**src/rtl/redmule_tile_pkg.sv**
```systemverilog
// Core data port request/response types shared across the RedMulE tile.
package redmule_tile_pkg;

    typedef struct packed {
        logic        req;
        logic [31:0] addr;
        logic [1:0]  memtype;
        logic [2:0]  prot;
        logic        dbg;
        logic [5:0]  atop;
        logic [3:0]  be;
        logic        we;
        logic [31:0] wdata;
    } core_data_req_t;

    typedef struct packed {
        logic        gnt;
        logic        rvalid;
        logic [31:0] rdata;
        logic        err;
        logic        exokay;
    } core_data_rsp_t;

endpackage

```
**src/rtl/core_data_amo_adapter.sv**
```systemverilog
// Bridges the core OBI data port onto the core-side TCDM port. Plain accesses pass straight
// through; atomics become a locked read-then-write with one LR/SC reservation. Out-of-range
// addresses and malformed atomics are answered locally with an error.
module core_data_amo_adapter
    import redmule_tile_pkg::*;
#(
    parameter logic [31:0] L1_BASE = 32'h1000_0000,
    parameter logic [31:0] L1_SIZE = 32'h0010_0000,
    parameter bit          RESV_EN = 1'b1
) (
    input  logic           clk_i,
    input  logic           rst_ni,
    input  core_data_req_t core_data_req_i,
    output core_data_rsp_t core_data_rsp_o,
    output logic           tcdm_req_o,
    input  logic           tcdm_gnt_i,
    output logic [31:0]    tcdm_add_o,
    output logic           tcdm_wen_o,
    output logic [3:0]     tcdm_be_o,
    output logic [31:0]    tcdm_data_o,
    input  logic [31:0]    tcdm_r_data_i,
    input  logic           tcdm_r_valid_i
);

    localparam logic [4:0] OpAdd  = 5'b00000;
    localparam logic [4:0] OpSwap = 5'b00001;
    localparam logic [4:0] OpLr   = 5'b00010;
    localparam logic [4:0] OpSc   = 5'b00011;
    localparam logic [4:0] OpXor  = 5'b00100;
    localparam logic [4:0] OpOr   = 5'b01000;
    localparam logic [4:0] OpAnd  = 5'b01100;
    localparam logic [4:0] OpMin  = 5'b10000;
    localparam logic [4:0] OpMax  = 5'b10100;
    localparam logic [4:0] OpMinu = 5'b11000;
    localparam logic [4:0] OpMaxu = 5'b11100;

    typedef enum logic [2:0] {
        StIdle, StAmoRd, StAmoWait, StAmoWr, StAmoWack, StAmoRsp
    } state_e;

    state_e      state_q;
    logic [31:0] addr_q;
    logic [31:0] wdata_q;      // operand, replaced by the value to store once the read returns
    logic [31:0] rsp_data_q;
    logic [4:0]  op_q;
    logic        exokay_q;
    logic        resv_valid_q;
    logic [29:0] resv_addr_q;
    logic        plain_pend_q;
    logic        err_pend_q;

    logic [31:0] addr_off;
    logic        in_range;
    logic        atop_legal;
    logic        is_plain;
    logic        req_err;
    logic        resv_hit;
    logic [31:0] amo_new;
    logic        unused_fields;

    assign unused_fields = ^{core_data_req_i.memtype, core_data_req_i.prot, core_data_req_i.dbg};

    // Classify the incoming request: window hit, atop legality, error and reservation match.
    always_comb begin
        addr_off   = core_data_req_i.addr - L1_BASE;
        in_range   = addr_off < L1_SIZE;
        is_plain   = core_data_req_i.atop == 6'h00;
        atop_legal = is_plain;
        if (core_data_req_i.atop[5]) begin
            case (core_data_req_i.atop[4:0])
                OpAdd, OpSwap, OpXor, OpOr, OpAnd,
                OpMin, OpMax, OpMinu, OpMaxu: atop_legal = 1'b1;
                OpLr, OpSc:                   atop_legal = RESV_EN;
                default:                      atop_legal = 1'b0;
            endcase
        end
        req_err  = !in_range || !atop_legal ||
                   (!is_plain && (core_data_req_i.addr[1:0] != 2'b00 ||
                                  core_data_req_i.be != 4'hF));
        resv_hit = resv_valid_q && (resv_addr_q == core_data_req_i.addr[31:2]);
    end

    // New memory value from the word just read and the captured operand.
    always_comb begin
        amo_new = wdata_q;
        case (op_q)
            OpAdd:   amo_new = tcdm_r_data_i + wdata_q;
            OpXor:   amo_new = tcdm_r_data_i ^ wdata_q;
            OpOr:    amo_new = tcdm_r_data_i | wdata_q;
            OpAnd:   amo_new = tcdm_r_data_i & wdata_q;
            OpMin:   amo_new = ($signed(tcdm_r_data_i) < $signed(wdata_q)) ? tcdm_r_data_i : wdata_q;
            OpMax:   amo_new = ($signed(tcdm_r_data_i) > $signed(wdata_q)) ? tcdm_r_data_i : wdata_q;
            OpMinu:  amo_new = (tcdm_r_data_i < wdata_q) ? tcdm_r_data_i : wdata_q;
            OpMaxu:  amo_new = (tcdm_r_data_i > wdata_q) ? tcdm_r_data_i : wdata_q;
            default: amo_new = wdata_q;
        endcase
    end

    // Sequencer for atomics plus the one-cycle pending flags of the pass-through path.
    always_ff @(posedge clk_i or negedge rst_ni) begin
        if (!rst_ni) begin
            state_q      <= StIdle;
            addr_q       <= '0;
            wdata_q      <= '0;
            rsp_data_q   <= '0;
            op_q         <= '0;
            exokay_q     <= 1'b0;
            resv_valid_q <= 1'b0;
            resv_addr_q  <= '0;
            plain_pend_q <= 1'b0;
            err_pend_q   <= 1'b0;
        end else begin
            plain_pend_q <= 1'b0;
            err_pend_q   <= 1'b0;
            unique case (state_q)
                StIdle: begin
                    if (core_data_req_i.req) begin
                        if (req_err) begin
                            err_pend_q <= 1'b1;
                        end else if (is_plain) begin
                            if (tcdm_gnt_i) begin
                                plain_pend_q <= 1'b1;
                                if (core_data_req_i.we && resv_hit) resv_valid_q <= 1'b0;
                            end
                        end else begin
                            addr_q  <= core_data_req_i.addr;
                            op_q    <= core_data_req_i.atop[4:0];
                            wdata_q <= core_data_req_i.wdata;
                            if (core_data_req_i.atop[4:0] == OpSc) begin
                                // SC consumes the reservation whether or not it succeeds
                                resv_valid_q <= 1'b0;
                                exokay_q     <= resv_hit;
                                rsp_data_q   <= {31'b0, !resv_hit};
                                if (resv_hit) state_q <= StAmoWr;
                                else          state_q <= StAmoRsp;
                            end else begin
                                state_q <= StAmoRd;
                            end
                        end
                    end
                end
                StAmoRd: if (tcdm_gnt_i) state_q <= StAmoWait;
                StAmoWait: begin
                    if (tcdm_r_valid_i) begin
                        rsp_data_q <= tcdm_r_data_i;
                        if (op_q == OpLr) begin
                            resv_valid_q <= 1'b1;
                            resv_addr_q  <= addr_q[31:2];
                            exokay_q     <= 1'b1;
                            state_q      <= StAmoRsp;
                        end else begin
                            exokay_q <= 1'b0;
                            wdata_q  <= amo_new;
                            state_q  <= StAmoWr;
                        end
                    end
                end
                StAmoWr: begin
                    if (tcdm_gnt_i) begin
                        if (resv_valid_q && resv_addr_q == addr_q[31:2]) resv_valid_q <= 1'b0;
                        state_q <= StAmoWack;
                    end
                end
                StAmoWack: if (tcdm_r_valid_i) state_q <= StAmoRsp;
                StAmoRsp:  state_q <= StIdle;
                default:   state_q <= StIdle;
            endcase
        end
    end

    // TCDM drive and core response; plain responses may overlap an atomic's first cycles.
    always_comb begin
        tcdm_req_o      = 1'b0;
        tcdm_add_o      = '0;
        tcdm_wen_o      = 1'b0;
        tcdm_be_o       = '0;
        tcdm_data_o     = '0;
        core_data_rsp_o = '0;
        unique case (state_q)
            StIdle: begin
                if (core_data_req_i.req && !req_err && is_plain) begin
                    tcdm_req_o          = 1'b1;
                    tcdm_add_o          = core_data_req_i.addr;
                    tcdm_wen_o          = !core_data_req_i.we;
                    tcdm_be_o           = core_data_req_i.be;
                    tcdm_data_o         = core_data_req_i.wdata;
                    core_data_rsp_o.gnt = tcdm_gnt_i;
                end else if (core_data_req_i.req) begin
                    core_data_rsp_o.gnt = 1'b1;
                end
            end
            StAmoRd: begin
                tcdm_req_o = 1'b1;
                tcdm_add_o = {addr_q[31:2], 2'b00};
                tcdm_wen_o = 1'b1;
                tcdm_be_o  = 4'hF;
            end
            StAmoWr: begin
                tcdm_req_o  = 1'b1;
                tcdm_add_o  = {addr_q[31:2], 2'b00};
                tcdm_wen_o  = 1'b0;
                tcdm_be_o   = 4'hF;
                tcdm_data_o = wdata_q;
            end
            default: ;
        endcase
        core_data_rsp_o.rvalid = (plain_pend_q && tcdm_r_valid_i) || err_pend_q ||
                                 (state_q == StAmoRsp);
        if (plain_pend_q)             core_data_rsp_o.rdata = tcdm_r_data_i;
        else if (state_q == StAmoRsp) core_data_rsp_o.rdata = rsp_data_q;
        core_data_rsp_o.err    = err_pend_q;
        core_data_rsp_o.exokay = (state_q == StAmoRsp) && exokay_q;
    end

endmodule

```
**config.mk**
```make
export PLATFORM = asap7
export DESIGN_NAME = core_data_amo_adapter
export DESIGN_NICKNAME = d
export VERILOG_FILES = /design/src/rtl/redmule_tile_pkg.sv /design/src/rtl/core_data_amo_adapter.sv
export SDC_FILE = /design/constraint.sdc
export NUM_CORES = 1
export LEC_CHECK = 0
export ABC_AREA = 1
export BUFFER_PORTS_ARGS = -buffer_cell BUFx4_ASAP7_75t_R
export CAP_MARGIN = 20
export CORE_ASPECT_RATIO = 2
export CORE_UTILIZATION = 30
export CORNER = TC
export CTS_CLUSTER_DIAMETER = 10
export DETAILED_ROUTE_END_ITERATION = 12
export REMOVE_ABC_BUFFERS = 1
export SETUP_SLACK_MARGIN = 15.0
export SYNTH_ARGS = -nofsm -noshare
export SYNTH_HDL_FRONTEND = slang
export SYNTH_SLANG_ARGS = --single-unit
```
**constraint.sdc**
```tcl
# times in ps, capacitances in fF
create_clock -name clk_i -period 380 [get_ports clk_i]
set_input_delay 19 -clock clk_i [delete_from_list [all_inputs] [get_ports clk_i]]
set_output_delay 19 -clock clk_i [all_outputs]
set_load 1 [all_outputs]
```
* Word-level counts from Yosys, hierarchy flattened
Memories as Yosys holds them, arrays and structs flattened.
Cells that the tools add are included.
** Operators by class
- $add $sub $neg :: 2
- Order comparisons :: 5
- Eq/ne operators :: 36
- Muxes and demuxes :: 70
- Bitwise logic cells :: 5
- Reductions and logical operators :: 32
** Operators by type and width (number)
- 32-bit two-way mux :: 18
- 32-bit case mux with 2 select lines :: 4
- 32-bit case mux with 8 select lines :: 1
- 32-bit greater-than comparator :: 2
- 32-bit less-than comparator :: 2
- 30-bit equality test :: 2
- 32-bit adder :: 1
- 32-bit bitwise AND :: 1
- 32-bit by 21-bit less-than comparator with 1-bit output, second input constant :: 1
- 32-bit bitwise OR :: 1
- 32-bit by 29-bit subtractor with 32-bit output, second input constant :: 1
- 32-bit XOR :: 1
- 1-bit two-way mux :: 30
- 3-bit two-way mux :: 10
- 2-bit inequality test, second input constant :: 11
- 3-bit inequality test, second input constant :: 7
- 5-bit equality test, second input constant :: 4
- 3-bit case mux with 5 select lines :: 1
- 11-bit AND reduction :: 1
- 5-bit by 2-bit equality test with 1-bit output, second input constant :: 2
- 5-bit by 4-bit equality test with 1-bit output, second input constant :: 2
- 10-bit AND reduction :: 1
- 9-bit by 1-bit inequality test with 1-bit output, second input constant :: 1
- 1-bit logical AND :: 8
- 22 further kinds :: 37
** Word-level totals
- Bits in registers :: 138
- ROM bits :: 32
- Bits of input ports :: 118
- Output and inout port bits :: 106
- Word-level logic and storage cells :: 161
- Memories :: 1
** Memories
- (no name shown) :: words 32, width 1, rd ports 1, clocked after memory_dff 0, wr ports 0, RTL line core_data_amo_adapter.sv:70 : case (core_data_req_i.atop[4:0])

* Depth between registers and ports, before layout
- Word-level depth :: 10
- Mapped depth :: 15
- Mapped depth without buffers :: 14

* Least setup slack after synthesis
No wires, ideal clock.
- Path type :: register to register
- Start point :: register wdata_q[30]
- End point :: register wdata_q[2]
- Setup time :: 23.3 ps
- Data arrival time :: 376.5 ps
- Setup slack :: -19.8 ps
- Cell stages (with the launch flop) :: 13
- Path buffers :: 1
- Path through :: DFFASRHQNx1 XOR2x2 INVx1 OR4x1 NOR2x2 NAND3x2 NOR2x2 NOR2x1 AND2x2 OAI21x1 BUFx2 OAI21x1 OAI21x1
** Between the ends
- Longest elaborated chain between the ends :: 3
- Elaborated cells on any way between the ends :: 9
- Classes of those cells :: 4 x order compare; 4 x eq/ne; 1 x reduce/logical
** RTL lines
- start: declaration :: RTL line core_data_amo_adapter.sv:43 : logic [31:0] wdata_q;
- start signal: assignment :: RTL line core_data_amo_adapter.sv:128 : wdata_q <= core_data_req_i.wdata;
- start signal: assignment :: RTL line core_data_amo_adapter.sv:153 : wdata_q <= amo_new;
- 32-bit greater-than comparator (tied with other cells) :: RTL line core_data_amo_adapter.sv:94 : OpMaxu: amo_new = (tcdm_r_data_i > wdata_q) ? tcdm_r_data_i : wdata_q;
- 3-bit inequality test (no line)
- 11-bit AND reduction (no line) *
Every way passes the cells marked *; elsewhere a longest branch is shown, timed or not.
A chain may end at the register's enable or synchronous reset.

* Worst setup path after layout
- Start point :: register wdata_q[3]
- End point :: register wdata_q[20]
** Between the ends
- Longest elaborated chain between the ends :: 5
- Elaborated cells on any way between the ends :: 14
- Classes of those cells :: 1 x add/sub; 4 x order compare; 4 x eq/ne; 4 x mux; 1 x reduce/logical
** RTL lines
- 32-bit adder :: RTL line core_data_amo_adapter.sv:87 : OpAdd: amo_new = tcdm_r_data_i + wdata_q;
- 32-bit case mux with 8 select lines :: RTL line core_data_amo_adapter.sv:86 : case (op_q)
- 32-bit two-way mux :: RTL line core_data_amo_adapter.sv:146 : if (op_q == OpLr) begin
- 32-bit two-way mux :: RTL line core_data_amo_adapter.sv:144 : if (tcdm_r_valid_i) begin
- 32-bit case mux with 2 select lines :: RTL line core_data_amo_adapter.sv:115 : unique case (state_q)
Several ways; a longest one is shown, not always the timed one. The select of a mux whose other input is x is not followed.

==> metrics.cfg <==
[outcome]
outcome=complete, but fails checks
failed_checks=negative setup slack

[sta]
hold_viol_final=0
fin_crit_ps=392
rsz0062_at_grt=true
hold_ws_ps=2.06
setup_viol=25
tns_ps=-152
max_freq_mhz=2550
maxSlewViolCount=0
finalWorstSetupSlack_ps=-12.3
finalCritPeriodShare=1.03
skew_ps=22.9
tightest_slew_ps=257
slew-limit-headroom=0.198

[detailed_routing]
routed_wirelength_um=7460
routed-wl-m4_um=676
first_pass_iters=4
m2Wirelength_um=2200
route.detailed.drc=0
ant_nets=0
wl_m3_um=4290
vias=19716
drt_iter0_markers=352
vias_per_cell=7.18
wl_per_cell_um=2.72

[setup_path]
cp.arrival_ps=448
critical_path.top_delay_family=simple AND/OR/NAND/NOR gates
worstPathRequired_ps=436
crit_path_max_fanout=6
r2r_start=wdata_q[3]
path_common_cell=NAND2x1
path_class=register to register
crit_start=wdata_q[3]
path_cells=XOR2x2, BUFx6f, NOR2x2, NAND2x1, NAND2x1, NAND3x1, AOI21x1, AOI21x1, BUFx3, NAND2x1, AND2x2, OAI22x1, OAI21x1
cpMaxStageDelayCell=DFFASRHQNx1
end_kind=register
slowest_delay_ps=76
cp-start-kind=register
cp_num_buf_inv=2

[cts]
root_buffer=BUFx8
cts_tree=done
path_clk_slew_ps=13
h-tree-depth=4
numCtsBuffers=17
clock_latency_ps=96
cts.sinks=136
cts_buffer_depth=2

[floorplan]
num_rows=138
core_area_um2=696
start_util=0.302
die_y_um=39.5
dieWidth_um=20.7
die_area_um2=818
ioPinCount=224

[yosys]
synth_area_leader_cell=DFFASRHQNx1
avgSynthCellArea_um2=0.113
ys_ff_latch=136
synth_cell_types=41
netlist_instances=1860
synth_warnings=1
async_flop_share=1.00
syn_area_um2=210
synth-seq-area-share=0.245
synth_ff_type=DFFASRHQNx1
synth_top_cell_area_share=0.245
synth_area_leaders=DFFASRHQNx1 25%, OAI21x1 9.5%, NOR2x1 8.4%

[global_route]
grt_pass1_vias=18284
grt_util_m3=0.261
grt_pass1_wl_um=10700
grt.overflow.total=0
grt.m4_usage=0.0263
use_m2=0.193
grt_max_degree=75
grt_usage=0.107
busiest_layer=M3

[pwr]
power_density_mw_per_mm2=14400
vdd_drop_max_mv=7.26
p_leak_nw=240

[cells_and_area]
regArea_um2=51.6
final_nets=2574
multi_input_area_um2=138
final_area_um2=276
drive_gt1_frac=0.335
area_delta_synth_final_pct=31.3
fillers=3553
final_cells=2745
diodes=0

[place]
place_ws_ps=-4.08
place_congestion=0.667
place_inst=2528
place_area_um2=252
dp_hpwl_um=5700
port_buffers=217

[run]
drv_cap=0

[hold_path]
hp-class=primary input to async pin

-- stage by stage --
step	power, mW	util
finish	3.97	0.397
global route	4.10	0.397
CTS	3.89	0.390
detailed placement	3.22	0.362
global placement	3.20	0.362
floorplan	2.48	-
-- kinds of logic (layout without fill, tap and decap cells) --
kind of cell | Yosys count | count (layout) | share of synthesized area
buffers and inverters | 409 | 883 | 0.107
XOR/XNOR | 63 | 63 | 0.0481
flip-flops | 136 | 136 | 0.245
adder cells (fa/ha/maj) | 2 | 2 | 0.00125
AND/OR/NAND/NOR | 617 | 617 | 0.267
other | 1 | 136 | 0.000208
AO/OA/AOI/OAI | 632 | 632 | 0.332
-- cell usage in the layout (no fill, tap or decap), drive strengths merged --
| master | netlist | final |
|---|---|---|
| NAND3 | 9 | 9 |
| OA211 | 11 | 11 |
| OR2 | 8 | 8 |
| NOR3 | 5 | 5 |
| OR3 | 16 | 16 |
| OR4 | 12 | 12 |
| BUF | 120 | 586 |
| AOI221 | 5 | 5 |
| OAI21 | 172 | 172 |
| AO22 | 30 | 30 |
| OA22 | 4 | 4 |
| DFFASRHQN | 136 | 136 |
| AND5 | 4 | 4 |
| AND4 | 10 | 10 |
| OAI22 | 9 | 9 |
| OR5 | 1 | 1 |
| AOI22 | 8 | 8 |
| AOI211 | 7 | 7 |
| NOR2 | 205 | 205 |
| MAJ | 2 | 2 |
| AO221 | 4 | 4 |
| TIEHI | 1 | 136 |
| XNOR2 | 29 | 29 |
| AOI21 | 98 | 98 |
| AO21 | 187 | 187 |
| AND2 | 66 | 66 |
| AND3 | 107 | 107 |
| INV | 289 | 297 |
| AO32 | 64 | 64 |
| OA21 | 33 | 33 |
| NAND2 | 174 | 174 |
| XOR2 | 34 | 34 |
-- cell usage after synthesis, drive strengths merged (9+ instances only) --
master	n
OAI21	172
NOR2	205
AND2	66
AOI21	98
AO32	64
OAI22	9
INV	289
OR3	16
NAND2	174
NAND3	9
OA211	11
AND4	10
XNOR2	29
AND3	107
DFFASRHQN	136
XOR2	34
AO21	187
OR4	12
OA21	33
BUF	120
AO22	30
-- per-layer routing --
metal / vias to the layer above / part of all wire
M1: 7279 / -
M2: 10985 / 0.30
M3: 1289 / 0.57
M4: 161 / 0.091
M5: 2 / 0.039
M6: 0 / 0
M7: - / 0
-- repair_timing --
item | in CTS | in global routing
gates cloned | 0 | 3
setup buffers | 17 | 15
endpoints found under the hold margin | 103 | 19
hold buffers | 131 | 19
resized for setup | 36 | 36
pin swaps | 12 | 30
endpoints found under the setup margin | 124 | 85
-- worst register-to-register path, stage delays in order, from the launching register on --
cell and delay, ps:
DFFASRHQNx1 76, XOR2x2 43, BUFx6f 23, NOR2x2 13
NAND2x1 13, NAND2x1 27, NAND3x1 20, AOI21x1 21
AOI21x1 27, BUFx3 28, NAND2x1 9, AND2x2 23
OAI22x1 14, OAI21x1 15
-- final timing paths --
path                                  endpoint  slack, ps  cells past startpoint
worst max register to register     wdata_q[20]        -12                     13
worst min-delay path            resv_addr_q[4]          2                      5
min in group clk_i                  addr_q[15]          3                      5
worst min register to register      addr_q[31]         61                      1
worst max-delay path               wdata_q[20]        -12                     13
max in group asynchronous          wdata_q[11]        277                      5
-- where the power goes --
part           leakage [nW]  internal, mW  switching [mW]  total (mW)
sequential             23.4         0.516          0.0654       0.582
clock                  10.6         0.357           0.216       0.573
combinational           206          1.19            1.63        2.81
-- area by class of cell --
class / count / area share
repair buffers: 562 / 0.192
inverters: 289 / 0.0469
clock inverters: 8 / 0.00269
clock buffers: 24 / 0.0228
flip-flops and latches: 136 / 0.187
multi-input cells: 1314 / 0.499
well taps: 276 / 0.0291
tie cells: 136 / 0.0215
-- flip-flops by register name (all words and copies together) (netlist names) --
register      flops
exokay_q          1
state_q           3
plain_pend_q      1
resv_valid_q      1
resv_addr_q      30
err_pend_q        1
wdata_q          32
addr_q           30
rsp_data_q       32
op_q              5
(Power assumes the default switching activity.)
